$ cat src/rtl/frame_buf_pkg.sv
// Shared types and helpers for the ping-pong frame buffer.
// Contents:
//   bank_t / BANK0 / BANK1 : one-bit bank selector and its two values
//   rd_state_t             : read-side state (idle / holding a frame)
//   OVR_CNT_W              : width of the optional overrun counter
//   addr_w(n)              : address width needed for an n-sample frame
package frame_buf_pkg;

  typedef logic bank_t;
  localparam bank_t BANK0 = 1'b0;
  localparam bank_t BANK1 = 1'b1;

  typedef enum logic {
    RD_IDLE,
    RD_BUSY
  } rd_state_t;

  localparam int OVR_CNT_W = 16;

  function automatic int addr_w(input int n);
    return $clog2(n);
  endfunction

endpackage

$ cat src/rtl/frame_pingpong_buf_if.sv
// Stream / playback bundle between the sample source, the frame buffer and
// the downstream address sequencer.
// Signals:
//   in_valid, in_data : write stream (source -> buffer)
//   frame_ready       : a complete frame is held for reading
//   rd_en             : read next sample of held frame (sequencer -> buffer)
//   rd_data, rd_valid, rd_last : registered playback
//   overrun           : one-cycle pulse when a frame is dropped
//   wr_bank           : bank currently being written
//   overrun_cnt       : saturating overrun count, only with FRAME_BUF_OVR_CNT_EN
// Modports: master = source/sequencer side, slave = buffer side.
interface frame_pingpong_buf_if #(
  parameter int DW = 12
);
  import frame_buf_pkg::*;

  logic          in_valid;
  logic [DW-1:0] in_data;
  logic          frame_ready;
  logic          rd_en;
  logic [DW-1:0] rd_data;
  logic          rd_valid;
  logic          rd_last;
  logic          overrun;
  bank_t         wr_bank;
`ifdef FRAME_BUF_OVR_CNT_EN
  logic [OVR_CNT_W-1:0] overrun_cnt;
`endif

  modport master (
    output in_valid, in_data, rd_en,
    input  frame_ready, rd_data, rd_valid, rd_last, overrun, wr_bank
`ifdef FRAME_BUF_OVR_CNT_EN
    , input overrun_cnt
`endif
  );

  modport slave (
    input  in_valid, in_data, rd_en,
    output frame_ready, rd_data, rd_valid, rd_last, overrun, wr_bank
`ifdef FRAME_BUF_OVR_CNT_EN
    , output overrun_cnt
`endif
  );

endinterface

$ cat src/rtl/frame_pingpong_buf_sdp_ram.sv
// sdp_ram: simple dual-port RAM, one write port and one registered read port.
// Ports:
//   clk          : clock
//   rst          : synchronous active-high reset, clears only the read register
//   we/waddr/wdata : write port
//   re/raddr     : read request; rdata updates one cycle later, holds otherwise
//   rdata        : registered read data
// Storage contents are never cleared.
module sdp_ram #(
  parameter int DW = 12,
  parameter int AW = 7
) (
  input  logic          clk,
  input  logic          rst,
  input  logic          we,
  input  logic [AW-1:0] waddr,
  input  logic [DW-1:0] wdata,
  input  logic          re,
  input  logic [AW-1:0] raddr,
  output logic [DW-1:0] rdata
);

  logic [DW-1:0] mem [1<<AW];

  // Write port; no reset so the array maps onto block RAM.
  always_ff @(posedge clk) begin
    if (we) begin
      mem[waddr] <= wdata;
    end
  end

  // Registered read port; output holds its value when no read is requested.
  always_ff @(posedge clk) begin
    if (rst) begin
      rdata <= '0;
    end else if (re) begin
      rdata <= mem[raddr];
    end
  end

endmodule

$ cat src/rtl/frame_pingpong_buf.sv
// frame_pingpong_buf: two-bank frame buffer between the ADC sample stream and
// the spectrum analyzer's address sequencer. The writer fills one bank while
// the reader plays back the other; a frame completing while the reader still
// holds one is dropped and flagged with an overrun pulse.
// Ports:
//   clk : clock, all logic on rising edge
//   RE  : synchronous active-high reset, dominates every other input
//   bus : frame_pingpong_buf_if.slave (stream in, playback out, status)
// Parameters: DW sample width, N frame length (power of 2, >= 2).
// Optional: define FRAME_BUF_OVR_CNT_EN to add the 16-bit saturating
// overrun_cnt output on the interface.
module frame_pingpong_buf
  import frame_buf_pkg::*;
#(
  parameter int DW = 12,
  parameter int N  = 64
) (
  input  logic                  clk,
  input  logic                  RE,
  frame_pingpong_buf_if.slave   bus
);

  localparam int AW = addr_w(N);
  localparam logic [AW-1:0] LAST_ADDR = AW'(N - 1);

  rd_state_t     rd_state;
  bank_t         wr_bank;
  bank_t         rd_bank;
  logic [AW-1:0] wr_addr;
  logic [AW-1:0] rd_addr;
  logic          rd_valid;
  logic          rd_last;
  logic          overrun;

  logic frame_ready;
  logic rd_fire;
  logic wr_fire;
  logic frame_done;
  logic read_done;
  logic reader_free;

  assign frame_ready = (rd_state == RD_BUSY);
  assign rd_fire     = frame_ready && bus.rd_en && !RE;
  assign wr_fire     = bus.in_valid && !RE;
  assign frame_done  = bus.in_valid && (wr_addr == LAST_ADDR);
  assign read_done   = rd_fire && (rd_addr == LAST_ADDR);
  // The reader can accept a new frame if idle, or if it finishes this cycle.
  assign reader_free = !frame_ready || read_done;

  // Control: address counters, bank swap on frame completion, overrun flag.
  // Counters wrap mod N through natural AW-bit overflow, so after a final
  // read or write they are already back at 0 for the next frame.
  always_ff @(posedge clk) begin
    if (RE) begin
      rd_state <= RD_IDLE;
      wr_bank  <= BANK0;
      rd_bank  <= BANK0;
      wr_addr  <= '0;
      rd_addr  <= '0;
      rd_valid <= 1'b0;
      rd_last  <= 1'b0;
      overrun  <= 1'b0;
    end else begin
      overrun  <= 1'b0;
      rd_valid <= rd_fire;
      rd_last  <= read_done;
      if (rd_fire) begin
        rd_addr <= rd_addr + AW'(1);
      end
      if (bus.in_valid) begin
        wr_addr <= wr_addr + AW'(1);
      end
      if (frame_done && reader_free) begin
        rd_state <= RD_BUSY;
        rd_bank  <= wr_bank;
        wr_bank  <= (wr_bank == BANK0) ? BANK1 : BANK0;
      end else if (frame_done) begin
        overrun <= 1'b1;
      end else if (read_done) begin
        rd_state <= RD_IDLE;
      end
    end
  end

  sdp_ram #(
    .DW (DW),
    .AW (AW + 1)
  ) u_ram (
    .clk   (clk),
    .rst   (RE),
    .we    (wr_fire),
    .waddr ({wr_bank, wr_addr}),
    .wdata (bus.in_data),
    .re    (rd_fire),
    .raddr ({rd_bank, rd_addr}),
    .rdata (bus.rd_data)
  );

`ifdef FRAME_BUF_OVR_CNT_EN
  logic [OVR_CNT_W-1:0] overrun_cnt;

  // Saturating count of dropped frames, advanced by the registered pulse.
  always_ff @(posedge clk) begin
    if (RE) begin
      overrun_cnt <= '0;
    end else if (overrun && (overrun_cnt != '1)) begin
      overrun_cnt <= overrun_cnt + OVR_CNT_W'(1);
    end
  end

  assign bus.overrun_cnt = overrun_cnt;
`endif

  assign bus.frame_ready = frame_ready;
  assign bus.rd_valid    = rd_valid;
  assign bus.rd_last     = rd_last;
  assign bus.overrun     = overrun;
  assign bus.wr_bank     = wr_bank;

endmodule

$ cat src/flat_wrapper.sv
// flat-port wrapper written by rule: the top's interface ports become plain ports
module frame_pingpong_buf_flat import frame_buf_pkg::*;
#(
  parameter int DW = 12,
  parameter int N  = 64
)
  (clk, RE, bus_in_valid, bus_in_data, bus_rd_en, bus_frame_ready, bus_rd_data, bus_rd_valid, bus_rd_last, bus_overrun, bus_wr_bank);
  frame_pingpong_buf_if #(.DW(DW)) bus_i ();
  input  logic clk;
  input  logic RE;
  input wire logic [$bits(bus_i.in_valid)-1:0] bus_in_valid;
  input wire logic [$bits(bus_i.in_data)-1:0] bus_in_data;
  input wire logic [$bits(bus_i.rd_en)-1:0] bus_rd_en;
  output wire logic [$bits(bus_i.frame_ready)-1:0] bus_frame_ready;
  output wire logic [$bits(bus_i.rd_data)-1:0] bus_rd_data;
  output wire logic [$bits(bus_i.rd_valid)-1:0] bus_rd_valid;
  output wire logic [$bits(bus_i.rd_last)-1:0] bus_rd_last;
  output wire logic [$bits(bus_i.overrun)-1:0] bus_overrun;
  output wire logic [$bits(bus_i.wr_bank)-1:0] bus_wr_bank;
  assign bus_i.in_valid = bus_in_valid;
  assign bus_i.in_data = bus_in_data;
  assign bus_i.rd_en = bus_rd_en;
  assign bus_frame_ready = bus_i.frame_ready;
  assign bus_rd_data = bus_i.rd_data;
  assign bus_rd_valid = bus_i.rd_valid;
  assign bus_rd_last = bus_i.rd_last;
  assign bus_overrun = bus_i.overrun;
  assign bus_wr_bank = bus_i.wr_bank;
  frame_pingpong_buf #(.DW(DW), .N(N)) u_core (.clk(clk), .RE(RE), .bus(bus_i));
endmodule
$ cat config.mk
export PLATFORM = asap7
export DESIGN_NAME = frame_pingpong_buf_flat
export DESIGN_NICKNAME = d
export VERILOG_FILES = /design/src/rtl/frame_buf_pkg.sv /design/src/rtl/frame_pingpong_buf_if.sv /design/src/rtl/frame_pingpong_buf_sdp_ram.sv /design/src/rtl/frame_pingpong_buf.sv /design/src/flat_wrapper.sv
export SDC_FILE = /design/constraint.sdc
export NUM_CORES = 1
export LEC_CHECK = 0
export BUFFER_PORTS_ARGS = -buffer_cell BUFx4_ASAP7_75t_R
export CORE_MARGIN = 1
export CORE_UTILIZATION = 60
export CORNER = TC
export DETAILED_ROUTE_END_ITERATION = 12
export PLACE_DENSITY = 0.78
export SLEW_MARGIN = 20
export SYNTH_ARGS = -nofsm -noshare
export SYNTH_HDL_FRONTEND = slang
export SYNTH_HIERARCHICAL = 1
export SYNTH_MINIMUM_KEEP_SIZE = 0
export SYNTH_SLANG_ARGS = --single-unit
$ cat constraint.sdc
# times in ps, capacitances in fF
create_clock -name clk -period 440 [get_ports clk]
set_input_delay 44 -clock clk [delete_from_list [all_inputs] [get_ports clk]]
set_output_delay 44 -clock clk [all_outputs]
set_load 0.5 [all_outputs]
# [After elaboration in Yosys (flattened, before gate mapping)]
# Memory sizes are Yosys's and may differ from the RTL's. A register that Yosys moved wholly into a read port is not among the register bits.
# Cells that the tools add are included.
# W data, S select, Z words.
[totals] register_bits=18 ram_bits=1536 inputBits=16 output_inout_bits=17 elab_cells=33 memories=1
[op_classes] add_sub_neg=2 n_eq_ne=3 n_mux=7 n_reduce_logical=12
[memory_table] memory="u_core.u_ram.mem" words=128 width=12 read_ports=1 rd_clocked_by_memory_dff=1 write_ports=1 line_no="frame_pingpong_buf_sdp_ram.sv:23" rtl="logic [DW-1:0] mem [1<<AW];"
[op_table] op="$add A6 B1 Y6 const B" n=2
[op_table] op="$eq A6 B6 Y1 const B" n=2
[op_table] op="$mux W1" n=7
[op_table] op="$logic_and A1 B1 Y1" n=6
[op_table] op="$logic_not A1 Y1" n=2
[op_table] op="$ne A2 B2 Y1 const B" n=1
[op_table] op="$reduce_and A2 Y1" n=1
[op_table] op="$reduce_bool A2 Y1" n=1
[op_table] op="$reduce_or A2 Y1" n=1
[op_table] op="$logic_or A1 B1 Y1" n=1

# [Logic depth before layout (Yosys ltp)]
# Gate-level depths: netlist of the first run.
[depth] depth_word=7 mapped_depth=12 ltp_nobuf=8

# [Cells and area by module]
# Netlist of the first run, hierarchy kept.
[modules_own_cells] mod="sdp_ram" n_inst=1 cells_per_inst=7986 area_each_um2=1035.282 seq_area_each_um2=451.397
[modules_own_cells] mod="frame_pingpong_buf" n_inst=1 cells_per_inst=91 area_each_um2=11.329 seq_area_each_um2=5.249

# [Least setup slack after synthesis of the first run]
# Ideal clock, no wire load.
[synth_path] kind="flip-flop to flip-flop" start="register u_core.rd_addr[0]" end="register u_core.u_ram.rdata[9] (read register of u_core.u_ram.mem)" setup_ps=19.8 arrival_ps=342.4 t_required_ps=420.2 slack_ps=77.8 path_stages_with_launch=11 n_path_buf=3 period_less_slack_ps=362.2 path_cell_list="DFFHQNx1 INVx1 BUFx6f BUFx3 BUFx2 AND2x2 OA33x2 OA211x2 OA31x2 OAI22x1 OA31x2"
[synth_lines] element="from (decl)" line_no="frame_pingpong_buf.sv:30" rtl="logic [AW-1:0] rd_addr;"
[synth_lines] element="from (signal assigned)" line_no="frame_pingpong_buf.sv:68" rtl="rd_addr <= rd_addr + AW'(1);"
[synth_lines] element="to (decl)" line_no="frame_pingpong_buf_sdp_ram.sv:20" rtl="output logic [DW-1:0] rdata"

==> results of run 1 <==
==> metal layers <==
metal,track usage (%),part of all wire [%],vias to the layer above
M7,0,0,-
M6,0,0.040,0
M5,1.847,1.8,10
M4,3.717,14,370
M3,30.33,48,5310
M2,36.40,36,38850
M1,-,-,26350
==> worst min path at each step <==
stage / endpoint / cells after the start / startpoint
6_report: u_core/u_ram/mem[88][4]$_DFFE_PP_ / 2 / bus_in_data[4]
2_1_floorplan: u_core/bus.frame_ready$_SDFFE_PP0P_ / 1 / RE
4_1_cts: u_core/u_ram/mem[78][3]$_DFFE_PP_ / 3 / bus_in_data[3]
5_1_grt: u_core/u_ram/mem[88][4]$_DFFE_PP_ / 2 / bus_in_data[4]
3_3_place_gp: u_core/rd_bank$_SDFFE_PP0P_ / 1 / u_core/rd_bank$_SDFFE_PP0P_
3_5_place_dp: u_core/rd_bank$_SDFFE_PP0P_ / 1 / u_core/rd_bank$_SDFFE_PP0P_
==> synthesized netlist by cell type, drive strengths merged, types with 59 or more instances <==
cell / n
BUF: 785
OR4: 59
AND2: 335
AND3: 102
NOR2: 1478
OAI21: 120
AOI211: 127
OA211: 444
OR2: 259
INV: 321
DFFHQN: 1566
OA21: 60
NAND2: 428
AO21: 1769
==> critical path, cell delays in order (launching register included) <==
cell      delay [ps]
DFFHQNx1          71
INVx4             14
BUFx6f            19
BUFx12f           20
BUFx12f           22
OA211x2           74
OA21x2            27
OR4x1             46
OA211x2           48
OA222x2           33
OA221x2           32
==> sequential cells by signal, indices dropped and copies added (netlist names) <==
signal                  count
u_core/bus.rd_valid         1
u_core/bus.wr_bank          1
u_core/u_ram/rdata         12
u_core/rd_addr              6
u_core/u_ram/mem         1536
u_core/bus.frame_ready      1
u_core/bus.rd_last          1
u_core/wr_addr              6
u_core/bus.overrun          1
u_core/rd_bank              1
==> per-stage QoR <==
step | hold slack (ps) | util [%] | setup slack, ps | instances | total power, mW
floorplan | 38.71 | - | 77.82 | 8077 | 4.705
global placement | 58.39 | 59.21 | -20.44 | 7923 | 4.752
detailed placement | 58.76 | 59.21 | -23.87 | 7923 | 4.754
CTS | 2.849 | 61.44 | 3.108 | 8097 | 7.805
global route | 1.601 | 61.87 | -5.437 | 8128 | 7.919
finish | 14.21 | 61.87 | -19.98 | 8128 | 7.804
==> final cells by class <==
type,count,area (µm²),area share [%]
tap,386,11.26,1.050
clock buffer,133,35.11,3.274
clock inverter,20,2.027,0.1890
sequential,1566,456.6,42.58
inverter,321,14.46,1.349
multi-input combinational,5406,516.4,48.15
timing repair buffer,296,36.57,3.410
==> logic make-up after synthesis <==
logic type | after synthesis | synth area share, %
buffers and inverters | 1106 | 7.048
flip-flops | 1566 | 43.63
AO/OA/AOI/OAI | 2705 | 26.60
XOR/XNOR | 3 | 0.04597
AND/OR/NAND/NOR | 2697 | 22.68
==> power groups by stage <==
stage / clock network, mW / logic [mW] / registers [mW]
floorplan: 0 / 0.231 / 4.47
global placement: 0 / 0.276 / 4.48
detailed placement: 0 / 0.277 / 4.48
CTS: 3.18 / 0.282 / 4.34
global route: 3.30 / 0.295 / 4.32
finish: 3.19 / 0.286 / 4.33
==> cell usage in the layout, fill, tap and decap left out, drive strengths merged, types with 10 or more instances in the layout <==
master  Yosys  final
AND2      335    336
AND3      102    102
AO21     1769   1769
AO221      43     43
AO32       10     10
AO33       28     28
AOI211    127    127
BUF       785    429
DFFHQN   1566   1566
INV       321    340
NAND2     428    428
NOR2     1478   1478
OA21       60     60
OA211     444    444
OA221      29     29
OA33       46     46
OAI21     120    120
OR2       259    259
OR3        25     25
OR4        59     59
==> repair_timing <==
action | 4_1_cts | 5_1_grt
hold buffers | 20 | 0
gates resized for setup | 2 | 45
endpoints found under the setup margin | 8 | 12
setup buffers | 1 | 17
gates cloned | 0 | 12
hold endpoints to repair | 96 | 0
pin swaps | 4 | 25
==> out/metrics.yaml, run 1 <==
grt_overflow: 0
finalHoldViolCount: 0
place_area_um2: 1026
p_per_area_nw_per_um2: 7276
async_flop_share_pct: 0
final_nets: 7691
cts_buffers: 84
min_period_over_period_pct: 104.5
power_switching_mw: 1.694
r2r-end: "u_core/u_ram/rdata[6]$_SDFFE_PP0P_"
cp_max_fo: 56
fmax_mhz: 2174
clk_pin_slew_ps: 18
cp-start-kind: "register"
status: "finished with violations"
htree_num_levels: 3
diodes: 0
drt-initial-drc-count: 2044
netlist_instances: 8077
ys_ff_latch: 1566
drive_gt1_share_pct: 21.75
r2r_start: "u_core/rd_addr[1]$_SDFFE_PP0P_"
ys_seq_area_share_pct: 43.63
internal_power_mw: 6.109
routed_wl_um: 24890
critPathRequiredTime_ps: 542
num-fill-cells: 8312
die_w_um: 43.77
io_pins: 33
initial_utilization_pct: 60.38
die_area_um2: 1915
wl_m2_um: 8974
dr.pass1.iters: 5
grt_pass1_vias: 60550
violations: "setup timing"
finalSetupTns_ps: -61.19
postSynthAreaPerCell_um2: 0.1296
cts_tree: "built"
ant_nets: 0
arrival_ps: 562
yosys.area.top_type_share_pct: 43.63
die_y_um: 43.77
synth_area_leader_cell: "DFFHQNx1"
pwr-share-clk_pct: 40.8
via_per_inst: 8.722
crit_type: "reg -> reg"
endpoint: "u_core/u_ram/rdata[6]$_SDFFE_PP0P_"
std_cell_rows: 154
slew_headroom_pct: 26.34
cts_sinks: 1566
skew_ps: 13.45
vias: 70890
yosysWarnings: 34
grt_pass1_wl_um: 35910
reg2regPathDepth: 10
clk_latency_ps: 113
ir_drop_mv: 4.917
final_area_um2: 1072
grt_usage_pct: 14.84
max-clock-path-buffers: 3
synth_fp_nets: 8093
worst_slack_ps: -19.98
drv_cap: 0
p_leak_nw: 1108
drc: 0
ys.flop_type: "DFFHQNx1"
cp-startpoint: "u_core/rd_addr[1]$_SDFFE_PP0P_"
cp-end-kind: "register"
slew_violations: 0
tightest_slew_ps: 235.7
wl_per_cell_um: 3.063
gp_congestion: 0.6182
pwr-share-comb_pct: 3.7
root_buffer: "BUFx8"
period_minus_slack_ps: 460.0
synth_area_um2: 1047
coreArea_um2: 1733
ys_top_cells_by_area: "DFFHQNx1 44%, AO21x1 15%, NOR2x1 12%"
grt_max_degree: 123
swShare_pct: 21.70
wl_m4_um: 3453
hp-class: "in -> reg"
yosys.cell_types.count: 43
syn_to_final_growth_pct: 2.473
rrSetupSlack_ps: -20
port_buffers: 32
setup_viol: 8
pwr-share-seq_pct: 55.5
place_hpwl_um: 15460
dr_wl_m3_um: 12020
Power figures use the tool's default switching activity.
==> inputs of run 2 (changes only) <==
--- a/config.mk
+++ b/config.mk
@@ -7,10 +7,9 @@
 export LEC_CHECK = 0
 export BUFFER_PORTS_ARGS = -buffer_cell BUFx4_ASAP7_75t_R
 export CORE_MARGIN = 1
-export CORE_UTILIZATION = 60
+export CORE_UTILIZATION = 45
 export CORNER = TC
 export DETAILED_ROUTE_END_ITERATION = 12
-export PLACE_DENSITY = 0.78
 export SLEW_MARGIN = 20
 export SYNTH_ARGS = -nofsm -noshare
 export SYNTH_HDL_FRONTEND = slang
==> out/metrics.yaml, run 2 (synthesized netlist as in run 1, its figures left out) <==
holdPathStages: 3
finalHoldViolCount: 0
regMostFlops: "u_core/u_ram/mem"
reg_top3: "u_core/u_ram/mem (1536), u_core/u_ram/rdata (12)"
via_per_inst: 8.598
fin_cells: 8226
initial_utilization_pct: 45.21
die_area_um2: 2523
place_ws_ps: 11.14
p_per_area_nw_per_um2: 7953
place_inst: 8035
multi_input_area_um2: 516.2
drive_gt1_share_pct: 22.10
wl_per_cell_um: 3.228
hp-class: "in -> reg"
cp_max_fo: 83
drv_cap: 0
place_hpwl_um: 16800
reg2regPathDepth: 8
port_buffers: 32
clk_pin_slew_ps: 16
root_buffer: "BUFx16f"
grt_overflow: 0
grt_max_degree: 84
cp-start-kind: "register"
dr.pass1.iters: 4
die_y_um: 50.23
cp-end-kind: "register"
final_cell_mix: "1769 x AO21x1, 1566 x DFFHQNx1, 1476 x NOR2x1"
min_period_over_period_pct: 104.2
vias: 70730
io_pins: 33
rsz0062_at_grt: "yes"
arrival_ps: 549
ant_nets: 0
slew_violations: 0
largest_reg_flops: 1536
setup_viol: 5
r2r-end: "u_core/u_ram/rdata[10]$_SDFFE_PP0P_"
status: "finished with violations"
grt_usage_pct: 12.14
fmax_mhz: 2181
cts_sinks: 1566
rrSetupSlack_ps: -19
std_cell_rows: 178
max-clock-path-buffers: 3
violations: "setup timing"
hold_ws_ps: 14.33
min_to: "u_core/u_ram/mem[93][0]$_DFFE_PP_"
htree_num_levels: 3
coreArea_um2: 2315
final_common_cell: "AO21x1"
worst_slack_ps: -18.52
grt_pass1_vias: 59550
finalSetupTns_ps: -35.75
drt-initial-drc-count: 1568
gp_congestion: 0.6112
diodes: 0
r2r_start: "u_core/rd_addr[0]$_SDFFE_PP0P_"
critPathRequiredTime_ps: 531
drc: 0
final_nets: 7723
regArea_um2: 456.6
num-fill-cells: 11070
routed_wl_um: 26560
grt_pass1_wl_um: 38120
skew_ps: 13.17
crit_type: "reg -> reg"
ir_drop_mv: 5.001
p_leak_nw: 1129
period_minus_slack_ps: 458.5
fin_util_pct: 47.04
slew_headroom_pct: 33.81
die_w_um: 50.23
hp-start: "bus_in_data[0]"
clk_latency_ps: 106
syn_to_final_growth_pct: 4.045
cts_buffers: 87
tightest_slew_ps: 211.8
cts_tree: "built"
-- run 2: cell count changes in the layout (fill, tap and decap cells not counted), moves of 4 or more --
cell	delta
BUFx3	+39
BUFx8	-12
BUFx24	+84
BUFx4f	-7
INVx3	+6
BUFx2	+4
BUFx16f	-73
-- run 2: report_power, final --
part	switching [mW]	internal, mW
registers	0.0348	4.30
clock network	1.56	2.47
logic	0.158	0.127
-- run 2: metal layers --
layer  wire length, µm  part of all wire, %  track usage, %
M2               10930                   41           30.28
M7                   3                0.011               0
M4                2285                  8.6           2.239
M6                   5                0.019               0
M5                 543                  2.0           1.784
M3               12790                   48           24.73
-- run 2: how the worst max path moves through the flow --
| stage | startpoint | endpoint | slack, ps | cells after the start |
|---|---|---|---|---|
| final | u_core/rd_addr[0]$_SDFFE_PP0P_ | u_core/u_ram/rdata[10]$_SDFFE_PP0P_ | -19 | 8 |
| after global routing | u_core/rd_addr[0]$_SDFFE_PP0P_ | u_core/u_ram/rdata[10]$_SDFFE_PP0P_ | -2 | 8 |
| after CTS | u_core/rd_addr[2]$_SDFFE_PP0P_ | u_core/u_ram/rdata[6]$_SDFFE_PP0P_ | 2 | 9 |
| after detailed placement | u_core/rd_addr[2]$_SDFFE_PP0P_ | u_core/u_ram/rdata[6]$_SDFFE_PP0P_ | 11 | 9 |
| after global placement | u_core/rd_addr[2]$_SDFFE_PP0P_ | u_core/u_ram/rdata[6]$_SDFFE_PP0P_ | 14 | 9 |
| after floorplan | u_core/rd_addr[0]$_SDFFE_PP0P_ | u_core/u_ram/rdata[9]$_SDFFE_PP0P_ | 78 | 10 |
-- run 2: area by class of cell --
| cell class | count | share of cell area, % |
|---|---|---|
| multi-input cells | 5405 | 47.40 |
| flip-flops and latches | 1566 | 41.93 |
| clock buffers | 139 | 4.449 |
| repair buffers | 326 | 3.426 |
| inverters | 321 | 1.350 |
| well taps | 446 | 1.194 |
| clock inverters | 23 | 0.2423 |
-- run 2: worst max-delay path, stage by stage, from the launching register on --
cell and delay (ps):
DFFHQNx1 65, INVx4 28, BUFx16f 33, OA211x2 77, OA33x2 38, OA211x2 42, OR4x1 42, AO21x1 32
OA211x2 43
-- run 2: per-stage QoR --
| step | total power [mW] | instance area [µm²] |
|---|---|---|
| after floorplan | 4.705 | 1047 |
| after global placement | 4.755 | 1034 |
| after detailed placement | 4.755 | 1034 |
| after CTS | 8.681 | 1086 |
| after global routing | 8.801 | 1089 |
| final | 8.660 | 1089 |
-- run 2: repair_timing --
action	CTS	global route
hold buffers	20	1
setup endpoints to repair	0	10
gates resized for setup	0	15
hold endpoints to repair	63	2
setup buffers	0	5
